### src/rtl/uart_cmd_pkg.sv
// uart_cmd_pkg: command opcodes and controller state encoding
package uart_cmd_pkg;
  localparam logic [7:0] WR_CMD = 8'hAA;
  localparam logic [7:0] RD_CMD = 8'hBB;
  typedef enum logic [2:0] {
    IDLE    = 3'd0,
    WR_ADDR = 3'd1,
    WR_DATA = 3'd2,
    RD_ADDR = 3'd3,
    RD_WAIT = 3'd4,
    TX_SEND = 3'd5
  } state_t;
endpackage

### src/rtl/uart_cmd_ctrl.sv
// uart_cmd_ctrl: decodes UART write/read commands into register-file strobes and returns read data
module uart_cmd_ctrl
  import uart_cmd_pkg::*;
#(
  parameter int DATA_WIDTH = 8,
  parameter int ADDR_WIDTH = 4,
  parameter int RD_TIMEOUT = 15
) (
  input  logic                  CLK,
  input  logic                  RST,
  input  logic [DATA_WIDTH-1:0] RX_P_DATA,
  input  logic                  RX_D_VLD,
  output logic                  WrEn,
  output logic                  RdEn,
  output logic [ADDR_WIDTH-1:0] Address,
  output logic [DATA_WIDTH-1:0] WrData,
  input  logic [DATA_WIDTH-1:0] RdData,
  input  logic                  RdData_Valid,
  output logic [DATA_WIDTH-1:0] TX_P_DATA,
  output logic                  TX_D_VLD,
  input  logic                  TX_BUSY,
  output logic                  CMD_ERR
);
  localparam int CNT_W = $clog2(RD_TIMEOUT + 1);
  localparam logic [CNT_W-1:0] CNT_LAST = CNT_W'(RD_TIMEOUT - 1);
  state_t           state;
  logic [CNT_W-1:0] cnt;
  // cnt counts completed RD_WAIT edges; the RD_TIMEOUT-th one aborts unless RdData_Valid arrives on it
  always_ff @(posedge CLK or negedge RST) begin
    if (!RST) begin
      state     <= IDLE;
      WrEn      <= 1'b0;
      RdEn      <= 1'b0;
      TX_D_VLD  <= 1'b0;
      CMD_ERR   <= 1'b0;
      Address   <= '0;
      WrData    <= '0;
      TX_P_DATA <= '0;
      cnt       <= '0;
    end else begin
      WrEn     <= 1'b0;
      RdEn     <= 1'b0;
      TX_D_VLD <= 1'b0;
      CMD_ERR  <= 1'b0;
      case (state)
        IDLE: if (RX_D_VLD) begin
          if (RX_P_DATA == DATA_WIDTH'(WR_CMD)) state <= WR_ADDR;
          else if (RX_P_DATA == DATA_WIDTH'(RD_CMD)) state <= RD_ADDR;
          else CMD_ERR <= 1'b1;
        end
        WR_ADDR: if (RX_D_VLD) begin
          Address <= RX_P_DATA[ADDR_WIDTH-1:0];
          state   <= WR_DATA;
        end
        WR_DATA: if (RX_D_VLD) begin
          WrData <= RX_P_DATA;
          WrEn   <= 1'b1;
          state  <= IDLE;
        end
        RD_ADDR: if (RX_D_VLD) begin
          Address <= RX_P_DATA[ADDR_WIDTH-1:0];
          RdEn    <= 1'b1;
          cnt     <= '0;
          state   <= RD_WAIT;
        end
        RD_WAIT: begin
          if (RX_D_VLD) CMD_ERR <= 1'b1;
          if (RdData_Valid) begin
            TX_P_DATA <= RdData;
            state     <= TX_SEND;
          end else if (cnt == CNT_LAST) begin
            CMD_ERR <= 1'b1;
            state   <= IDLE;
          end else begin
            cnt <= cnt + 1'b1;
          end
        end
        TX_SEND: begin
          if (RX_D_VLD) CMD_ERR <= 1'b1;
          if (!TX_BUSY) begin
            TX_D_VLD <= 1'b1;
            state    <= IDLE;
          end
        end
        default: state <= IDLE;
      endcase
    end
  end
endmodule

### config.mk
export PLATFORM = ihp-sg13g2
export DESIGN_NAME = uart_cmd_ctrl
export DESIGN_NICKNAME = d
export VERILOG_FILES = /design/src/rtl/uart_cmd_pkg.sv /design/src/rtl/uart_cmd_ctrl.sv
export SDC_FILE = /design/constraint.sdc
export NUM_CORES = 1
export LEC_CHECK = 0
export BUFFER_PORTS_ARGS = -buffer_cell sg13g2_buf_4
export CORE_UTILIZATION = 40
export CTS_BUF_LIST = sg13g2_buf_4 sg13g2_buf_8
export DETAILED_ROUTE_END_ITERATION = 10
export HOLD_SLACK_MARGIN = 0.08
export PLACE_DENSITY = 0.68
export SLEW_MARGIN = 30
export SYNTH_ARGS = -nofsm -noshare
export SYNTH_HDL_FRONTEND = slang
export SYNTH_SLANG_ARGS = --single-unit
### constraint.sdc
create_clock -name CLK -period 1 [get_ports CLK]
set_clock_uncertainty 0.1 [all_clocks]
set_input_delay 0.2 -clock CLK [delete_from_list [all_inputs] [get_ports CLK]]
set_output_delay 0.2 -clock CLK [all_outputs]
set_load 0.005 [all_outputs]
### ihp-sg13g2_excerpts/config.mk
# Some lines of ihp-sg13g2/config.mk
# The design's config.mk overrides what is set with ?=.
export DONT_USE_CELLS += \
sg13g2_lgcp_1 \
sg13g2_sighold \
sg13g2_slgcp_1 \
sg13g2_dfrbp_2
export IO_PLACER_V ?= Metal2
export IO_PLACER_H ?= Metal3
export MIN_ROUTING_LAYER    ?= Metal2
export MAX_ROUTING_LAYER    ?= Metal5
### ihp-sg13g2_excerpts/tech.lef
# Some lines of ihp-sg13g2/lef/sg13g2_tech.lef
LAYER Metal1
  TYPE ROUTING ;
  DIRECTION HORIZONTAL ;
  PITCH 0.42 ;
  WIDTH 0.16 ;
END Metal1
LAYER Metal2
  TYPE ROUTING ;
  DIRECTION VERTICAL ;
  PITCH 0.48 ;
  WIDTH 0.20 ;
END Metal2
LAYER Metal3
  TYPE ROUTING ;
  DIRECTION HORIZONTAL ;
  PITCH 0.42 ;
  WIDTH 0.20 ;
END Metal3
LAYER Metal4
  TYPE ROUTING ;
  DIRECTION VERTICAL ;
  PITCH 0.48 ;
  WIDTH 0.20 ;
END Metal4
LAYER Metal5
  TYPE ROUTING ;
  DIRECTION HORIZONTAL ;
  PITCH 0.42 ;
  WIDTH 0.20 ;
END Metal5
# Some lines of ihp-sg13g2/lef/sg13g2_stdcell.lef
SITE CoreSite
  CLASS CORE ;
  SIZE 0.48 BY 3.78 ;
END CoreSite
### ihp-sg13g2_excerpts/setRC.tcl
# Some lines of ihp-sg13g2/setRC.tcl
# kohm/um and pF/um, for estimates until the routed wires are extracted.
set_layer_rc -layer Metal2 -resistance 2.53519E-03 -capacitance 1.69121E-04
set_layer_rc -layer Metal3 -resistance 1.54329E-03 -capacitance 1.82832E-04
set_layer_rc -layer Metal4 -resistance 6.31424E-04 -capacitance 1.66454E-04
set_layer_rc -layer Metal5 -resistance 6.84051E-04 -capacitance 8.57431E-05
set_wire_rc -signal -resistance 2.07259E-03 -capacitance 1.73072E-04
set_wire_rc -clock -resistance 2.48603E-03 -capacitance 1.44812E-04
### ihp-sg13g2_excerpts/cells.lib
/* An excerpt, not the whole library; the values are those that the flow read. Cells: for some kinds
   of gate, the type with the most instances after synthesis. Some cells of the worst setup path
   after layout are included. Some of that path's arcs have their delay table, with only the index
   points near the path's slews and loads. Where several tables fit an arc's edges, the slowest sets
   its delay; tables that set no delay on this path are left out. Other cells, attributes and tables
   are omitted. */
/* ihp-sg13g2/lib/sg13g2_stdcell_typ_1p20V_25C.lib */
library (sg13g2_stdcell_typ_1p20V_25C) {
  delay_model : table_lookup;
  capacitive_load_unit (1,pf);
  leakage_power_unit : "1pW";
  time_unit : "1ns";
  voltage_unit : "1V";
  input_threshold_pct_fall : 50;
  input_threshold_pct_rise : 50;
  nom_temperature : 25;
  nom_voltage : 1.2;
  output_threshold_pct_fall : 50;
  output_threshold_pct_rise : 50;
  slew_lower_threshold_pct_fall : 20;
  slew_lower_threshold_pct_rise : 20;
  slew_upper_threshold_pct_fall : 80;
  slew_upper_threshold_pct_rise : 80;
  operating_conditions (sg13g2_stdcell_typ_1p20V_25C) {
    process : 1;
    temperature : 25;
    voltage : 1.2;
  }
  lu_table_template (TIMING_DELAY_7x7ds1) {
    variable_1 : input_net_transition;
    variable_2 : total_output_net_capacitance;
  }
  cell (sg13g2_a21oi_1) {
    area : 9.072;
    cell_leakage_power : 114.477;
    pin (Y) {
      direction : "output";
      function : "!((A1*A2)+B1)";
    }
    pin (A1) {
      direction : "input";
      capacitance : 0.00301392;
    }
    pin (A2) {
      direction : "input";
      capacitance : 0.00304949;
    }
    pin (B1) {
      direction : "input";
      capacitance : 0.00287829;
    }
  }
  cell (sg13g2_a21oi_2) {
    area : 14.5152;
    pin (Y) {
      direction : "output";
      function : "!((A1*A2)+B1)";
      timing () {
        related_pin : "B1";
        timing_sense : negative_unate;
        timing_type : combinational;
        when : "(A1 * !A2)";
        cell_fall (TIMING_DELAY_7x7ds1) {
          index_1 ("0.0186, 0.0966");
          index_2 ("0.001, 0.0468");
          values ( \
            "0.0200406, 0.0739098", \
            "0.0394624, 0.119988" \
          );
        }
      }
    }
    pin (A1) {
      direction : "input";
      capacitance : 0.00581304;
    }
    pin (A2) {
      direction : "input";
      capacitance : 0.00608028;
    }
    pin (B1) {
      direction : "input";
      capacitance : 0.00564011;
    }
  }
  cell (sg13g2_buf_2) {
    area : 9.072;
    pin (X) {
      direction : "output";
      function : "A";
      timing () {
        related_pin : "A";
        timing_sense : positive_unate;
        timing_type : combinational;
        cell_fall (TIMING_DELAY_7x7ds1) {
          index_1 ("0.0186, 0.0966, 0.174");
          index_2 ("0.001, 0.0468");
          values ( \
            "0.0610477, 0.122568", \
            "0.0973287, 0.160149", \
            "0.121182, 0.185907" \
          );
        }
      }
    }
    pin (A) {
      direction : "input";
      capacitance : 0.00261926;
    }
  }
  cell (sg13g2_dfrbpq_1) {
    area : 48.9888;
    cell_leakage_power : 510.516;
    pin (Q) {
      direction : "output";
      function : "IQ";
    }
    pin (CLK) {
      direction : "input";
      capacitance : 0.00276968;
    }
    pin (D) {
      direction : "input";
      capacitance : 0.00141962;
    }
    pin (RESET_B) {
      direction : "input";
      capacitance : 0.00508666;
    }
    ff (IQ,IQN) {
      clear : "RESET_B'";
      clocked_on : "CLK";
      next_state : "D";
    }
  }
  cell (sg13g2_mux2_1) {
    area : 18.144;
    cell_leakage_power : 246.339;
    pin (X) {
      direction : "output";
      function : "(!S*A0)+(S*A1)";
    }
    pin (A0) {
      direction : "input";
      capacitance : 0.00278055;
    }
    pin (A1) {
      direction : "input";
      capacitance : 0.00288461;
    }
    pin (S) {
      direction : "input";
      capacitance : 0.00505031;
    }
  }
  cell (sg13g2_nand2_1) {
    area : 7.2576;
    cell_leakage_power : 81.2456;
    pin (Y) {
      direction : "output";
      function : "!(A*B)";
    }
    pin (A) {
      direction : "input";
      capacitance : 0.00288593;
    }
    pin (B) {
      direction : "input";
      capacitance : 0.00297812;
    }
  }
  cell (sg13g2_nand3b_1) {
    area : 12.7008;
    pin (Y) {
      direction : "output";
      function : "!(!A_N*B*C)";
      timing () {
        related_pin : "A_N";
        timing_sense : positive_unate;
        timing_type : combinational;
        cell_fall (TIMING_DELAY_7x7ds1) {
          index_1 ("0.0186, 0.0966");
          index_2 ("0.001, 0.0234, 0.039");
          values ( \
            "0.0761481, 0.214057, 0.307378", \
            "0.107709, 0.245637, 0.339225" \
          );
        }
      }
    }
    pin (A_N) {
      direction : "input";
      capacitance : 0.00222256;
    }
    pin (B) {
      direction : "input";
      capacitance : 0.00297309;
    }
    pin (C) {
      direction : "input";
      capacitance : 0.00298984;
    }
  }
  cell (sg13g2_nor2_2) {
    area : 10.8864;
    pin (Y) {
      direction : "output";
      function : "!(A+B)";
      timing () {
        related_pin : "A";
        timing_sense : negative_unate;
        timing_type : combinational;
        cell_rise (TIMING_DELAY_7x7ds1) {
          index_1 ("0.0186, 0.0966, 0.174, 0.3294");
          index_2 ("0.001, 0.0234");
          values ( \
            "0.0393946, 0.106203", \
            "0.0627281, 0.136898", \
            "0.0745904, 0.16073", \
            "0.0886413, 0.198483" \
          );
        }
      }
    }
    pin (A) {
      direction : "input";
      capacitance : 0.00580332;
    }
    pin (B) {
      direction : "input";
      capacitance : 0.00560432;
    }
  }
  cell (sg13g2_o21ai_1) {
    area : 9.072;
    pin (Y) {
      direction : "output";
      function : "!((A1+A2)*B1)";
      timing () {
        related_pin : "A2";
        timing_sense : negative_unate;
        timing_type : combinational;
        cell_rise (TIMING_DELAY_7x7ds1) {
          index_1 ("0.0186, 0.0966");
          index_2 ("0.001, 0.0234");
          values ( \
            "0.0584838, 0.216364", \
            "0.0878974, 0.251992" \
          );
        }
      }
    }
    pin (A1) {
      direction : "input";
      capacitance : 0.00337155;
    }
    pin (A2) {
      direction : "input";
      capacitance : 0.0033406;
    }
    pin (B1) {
      direction : "input";
      capacitance : 0.00320963;
    }
  }
  cell (sg13g2_or2_1) {
    area : 9.072;
    pin (X) {
      direction : "output";
      function : "(A+B)";
      timing () {
        related_pin : "B";
        timing_sense : positive_unate;
        timing_type : combinational;
        cell_fall (TIMING_DELAY_7x7ds1) {
          index_1 ("0.0186, 0.0966");
          index_2 ("0.001, 0.0234, 0.039");
          values ( \
            "0.0860163, 0.150795, 0.186651", \
            "0.117977, 0.183621, 0.219802" \
          );
        }
      }
    }
    pin (A) {
      direction : "input";
      capacitance : 0.00246875;
    }
    pin (B) {
      direction : "input";
      capacitance : 0.00229712;
    }
  }
}
Cells and area after synthesis, for the excerpt's cell types --
Instances and area:
- dfrbpq_1 | number 31, total area 1518.7 um^2
- mux2_1 | number 21, total area 381.0 um^2
- nand2_1 | number 8, total area 58.1 um^2
- a21oi_1 | number 7, total area 63.5 um^2
- o21ai_1 | number 7, total area 63.5 um^2
- nand3b_1 | number 5, total area 63.5 um^2
- nor2_2 | number 2, total area 21.8 um^2
- buf_2 | number 2, total area 18.1 um^2
- a21oi_2 | number 1, total area 14.5 um^2
- or2_1 | number 1, total area 9.1 um^2
- other types (13) | number 28, total area 266.7 um^2
- total | number 113, total area 2478.5 um^2

Slew, load and delay along the final worst setup path --
Loads are pin plus wire capacitance. Wire resistance can move a delay away from a plain table lookup.
Launch: path type reg2reg, launch clock arrival 0.2156 ns
Arcs:
- dfrbpq_2 | arc CLK to Q, edge in and out rise to fall, wire delay to the input 0.0000 ns, input transition 0.0380 ns, output load 0.0242 pF, arc delay 0.2075 ns
- buf_2 | arc A to X, edge in and out fall to fall, wire delay to the input 0.0004 ns, input transition 0.0496 ns, output load 0.0098 pF, arc delay 0.0873 ns
- nand3b_1 | arc A_N to Y, edge in and out fall to fall, wire delay to the input 0.0001 ns, input transition 0.0285 ns, output load 0.0112 pF, arc delay 0.1432 ns
- nor2_2 | arc A to Y, edge in and out fall to rise, wire delay to the input 0.0001 ns, input transition 0.1180 ns, output load 0.0165 pF, arc delay 0.1196 ns
- a21oi_2 | arc B1 to Y, edge in and out rise to fall, wire delay to the input 0.0002 ns, input transition 0.0908 ns, output load 0.0242 pF, arc delay 0.0776 ns
- or2_1 | arc B to X, edge in and out fall to fall, wire delay to the input 0.0003 ns, input transition 0.0931 ns, output load 0.0054 pF, arc delay 0.1294 ns
- o21ai_1 | arc A2 to Y, edge in and out fall to rise, wire delay to the input 0.0000 ns, input transition 0.0350 ns, output load 0.0023 pF, arc delay 0.0739 ns
At the end point: arrival time 1.0551 ns, required time 0.9930 ns, setup slack -0.0621 ns

==> impl_metrics.ini <==
[cts]
clk_path_buf_depth = 2
cts_tree = built
root_buffer = buf_4
cts_num_sinks = 31
cts_buffers = 9
path_clk_slew_ps = 40
htreeDepth = 3
clock_latency_ps = 220

[setup_path]
critPathKind = reg2reg
crit_slowest_cell = dfrbpq_2
cp-end-kind = flip-flop
cpPeakStageDelay_ps = 210
critPathMaxFanout = 5
rr_endpoint = cnt[2]
arrival_ps = 1060
crit_required_ps = 990
rrSetupSlack_ps = -60
startpoint = state[2]
r2r_cells = 6
cp-start-kind = flip-flop
cp_top_family = simple AND/OR/NAND/NOR gates
cp_cell_sequence = buf_2 -> nand3b_1 -> nor2_2 -> a21oi_2 -> or2_1 -> o21ai_1
crit_buf_inv = 1
r2r-start = state[2]

[route]
drt_wl_total_um = 5520
drt_iter0_markers = 115
wl_per_cell_um = 25.8
post-route-drc-count = 0
detail_route.vias_per_cell = 5.58
vias = 1195
ant_nets = 0
dr.pass1.iters = 4

[timing]
tightest_slew_ps = 169
setup_viol = 7
drv_slew = 0
fin_crit_sh = 1.06
slew_headroom = 0.932
hold_viol_final = 0
drv_fanout = 0
max_freq_mhz = 942
fin_hold_ws_ps = 92.8
rsz0062_at_grt = true
finalCriticalPeriod_ps = 1060
worst_slack_ps = -62.1

[final_layout]
fillerInstances = 289
area_delta_synth_final_pct = 53.7
finalNetCount = 236
final_cells = 214
drive_gt1_frac = 0.369
n_antenna_cell = 0

[logic_synthesis]
synth_cell_types = 23
synth-main-ff-cell = dfrbpq_1
synth.cells.most_frequent = dfrbpq_1 (31), mux2_1 (21), nand2_1 (8)
syn_area_per_cell_um2 = 21.9
syn-num-nets = 134
yosysWarnings = 1
synth_top_area_cell = dfrbpq_1
netlist_area_um2 = 2480
synth-seq-cells = 31
synth_top_area_frac = 0.613
synth.most_common_cell = dfrbpq_1
synth-seq-area-share = 0.613
synthTopCellsByArea = dfrbpq_1 (61%), mux2_1 (15%), nand3b_1 (2.6%), a21oi_1 (2.6%), o21ai_1 (2.6%)
synthCells = 113

[floorplan]
io_pins = 45
dieHeight_um = 114
start_util = 0.419
row_count = 20
dieArea_um2 = 12900
tap_cells = 0
dieWidth_um = 114
core_area_um2 = 5910

[hold_path]
worst_hold_path_type = in2reg
hold_depth = 2
worstHoldStart = RX_P_DATA[7]
min_to = WrData[7]

[grt]
grt_pass1_wl_um = 8400
antenna_found_initial = 0
grt_use_total = 0.0626
grt_pass1_vias = 1273
grt_max_degree = 9
grt_overflow_total = 0

[run_status]
outcome = complete, but fails checks
violations = negative setup slack

[power_and_ir_drop]
clkPwrFrac = 0.132
p_comb_frac = 0.316
p_int_mw = 3.71
pwr-share-seq = 0.552
p_leak_nw = 166
switching_share = 0.219
peakVddDrop_v = 0.00965
p_switching_mw = 1.04
power_density_nw_per_um2 = 1250

[placed_design]
place.gp.congestion = 0.454
hpwlAfterDp_um = 3960
dp.cells = 180
io_buffers = 44

[run]
drv_cap = 0
## registers in the layout, summed over array words and instances (netlist names)
| signal | flops |
|---|---|
| state | 3 |
| CMD_ERR | 1 |
| TX_P_DATA | 8 |
| WrEn | 1 |
| TX_D_VLD | 1 |
| cnt | 4 |
| RdEn | 1 |
| Address | 4 |
| WrData | 8 |
## layer usage
metal / wire, um / GRT usage / share of wire / vias to the layer above
Metal1: - / - / - / 622
Metal2: 3230 / 0.172 / 0.58 / 548
Metal3: 2220 / 0.0885 / 0.40 / 25
Metal4: 78 / 0 / 0.014 / 0
Metal5: 0 / 0 / 0 / -
## worst max path at each step
stage	slack, ps	depth (start not counted)	end
after floorplan	40	6	cnt[2]
after global placement	-40	6	state[0]
after detailed placement	-50	6	state[0]
after CTS	-1	5	WrData[7]
after global routing	-120	6	cnt[2]
final	-60	6	cnt[2]
## final cells by class
cell class                      instances  area (um2)  area share
Inverter                                5        30.8     0.00810
Multi-Input combinational cell         73         902       0.237
Sequential cell                        31        1530       0.401
Timing Repair Buffer                   95        1210       0.318
Clock buffer                            9         131      0.0343
Clock inverter                          1        5.44     0.00143
## power groups by stage
stage / Sequential [mW] / Combinational [mW] / Clock [mW]
floorplan: 2.58 / 0.560 / 0
global placement: 2.60 / 1.31 / 0
detailed placement: 2.62 / 1.34 / 0
CTS: 2.61 / 1.40 / 0.631
global route: 2.67 / 1.64 / 0.674
finish: 2.62 / 1.50 / 0.625
## cells in the final DEF, fill, tap and decap left out, drive strengths merged, types with 2 or more instances in the layout
master and n:
a21oi 8, and2 2, buf 87, dfrbpq 31
dlygate4sd3 17, inv 6, mux2 21, nand2 8
nand2b 2, nand3 3, nand3b 5, nand4 2
nor2 6, nor3 4, o21ai 7
## metrics by stage
step,total power [mW],utilization,setup slack [ps],TNS (ps),cell area (um2)
floorplan,3.14,-,37.7,0,2480
global placement,3.91,0.554,-36.4,-42.5,3280
detailed placement,3.96,0.554,-50.4,-165,3280
CTS,4.64,0.618,-1.19,-1.19,3650
global route,4.98,0.644,-118,-1390,3810
finish,4.75,0.644,-62.1,-105,3810
## cell families after synthesis
group / synth area share
xor+xnor: 0.00586
mux: 0.154
flops: 0.613
compound gates: 0.0622
simple gates: 0.135
buf+inv: 0.0300
## what timing repair did
item                                   in CTS  in global routing
setup endpoints to repair                  12                 23
resized for setup                           4                 17
endpoints found under the hold margin      14                  4
hold buffers                               13                  4
pin swaps                                   2                 12
setup buffers                               2                  6
No activity file was read; power rests on OpenSTA's default activity.
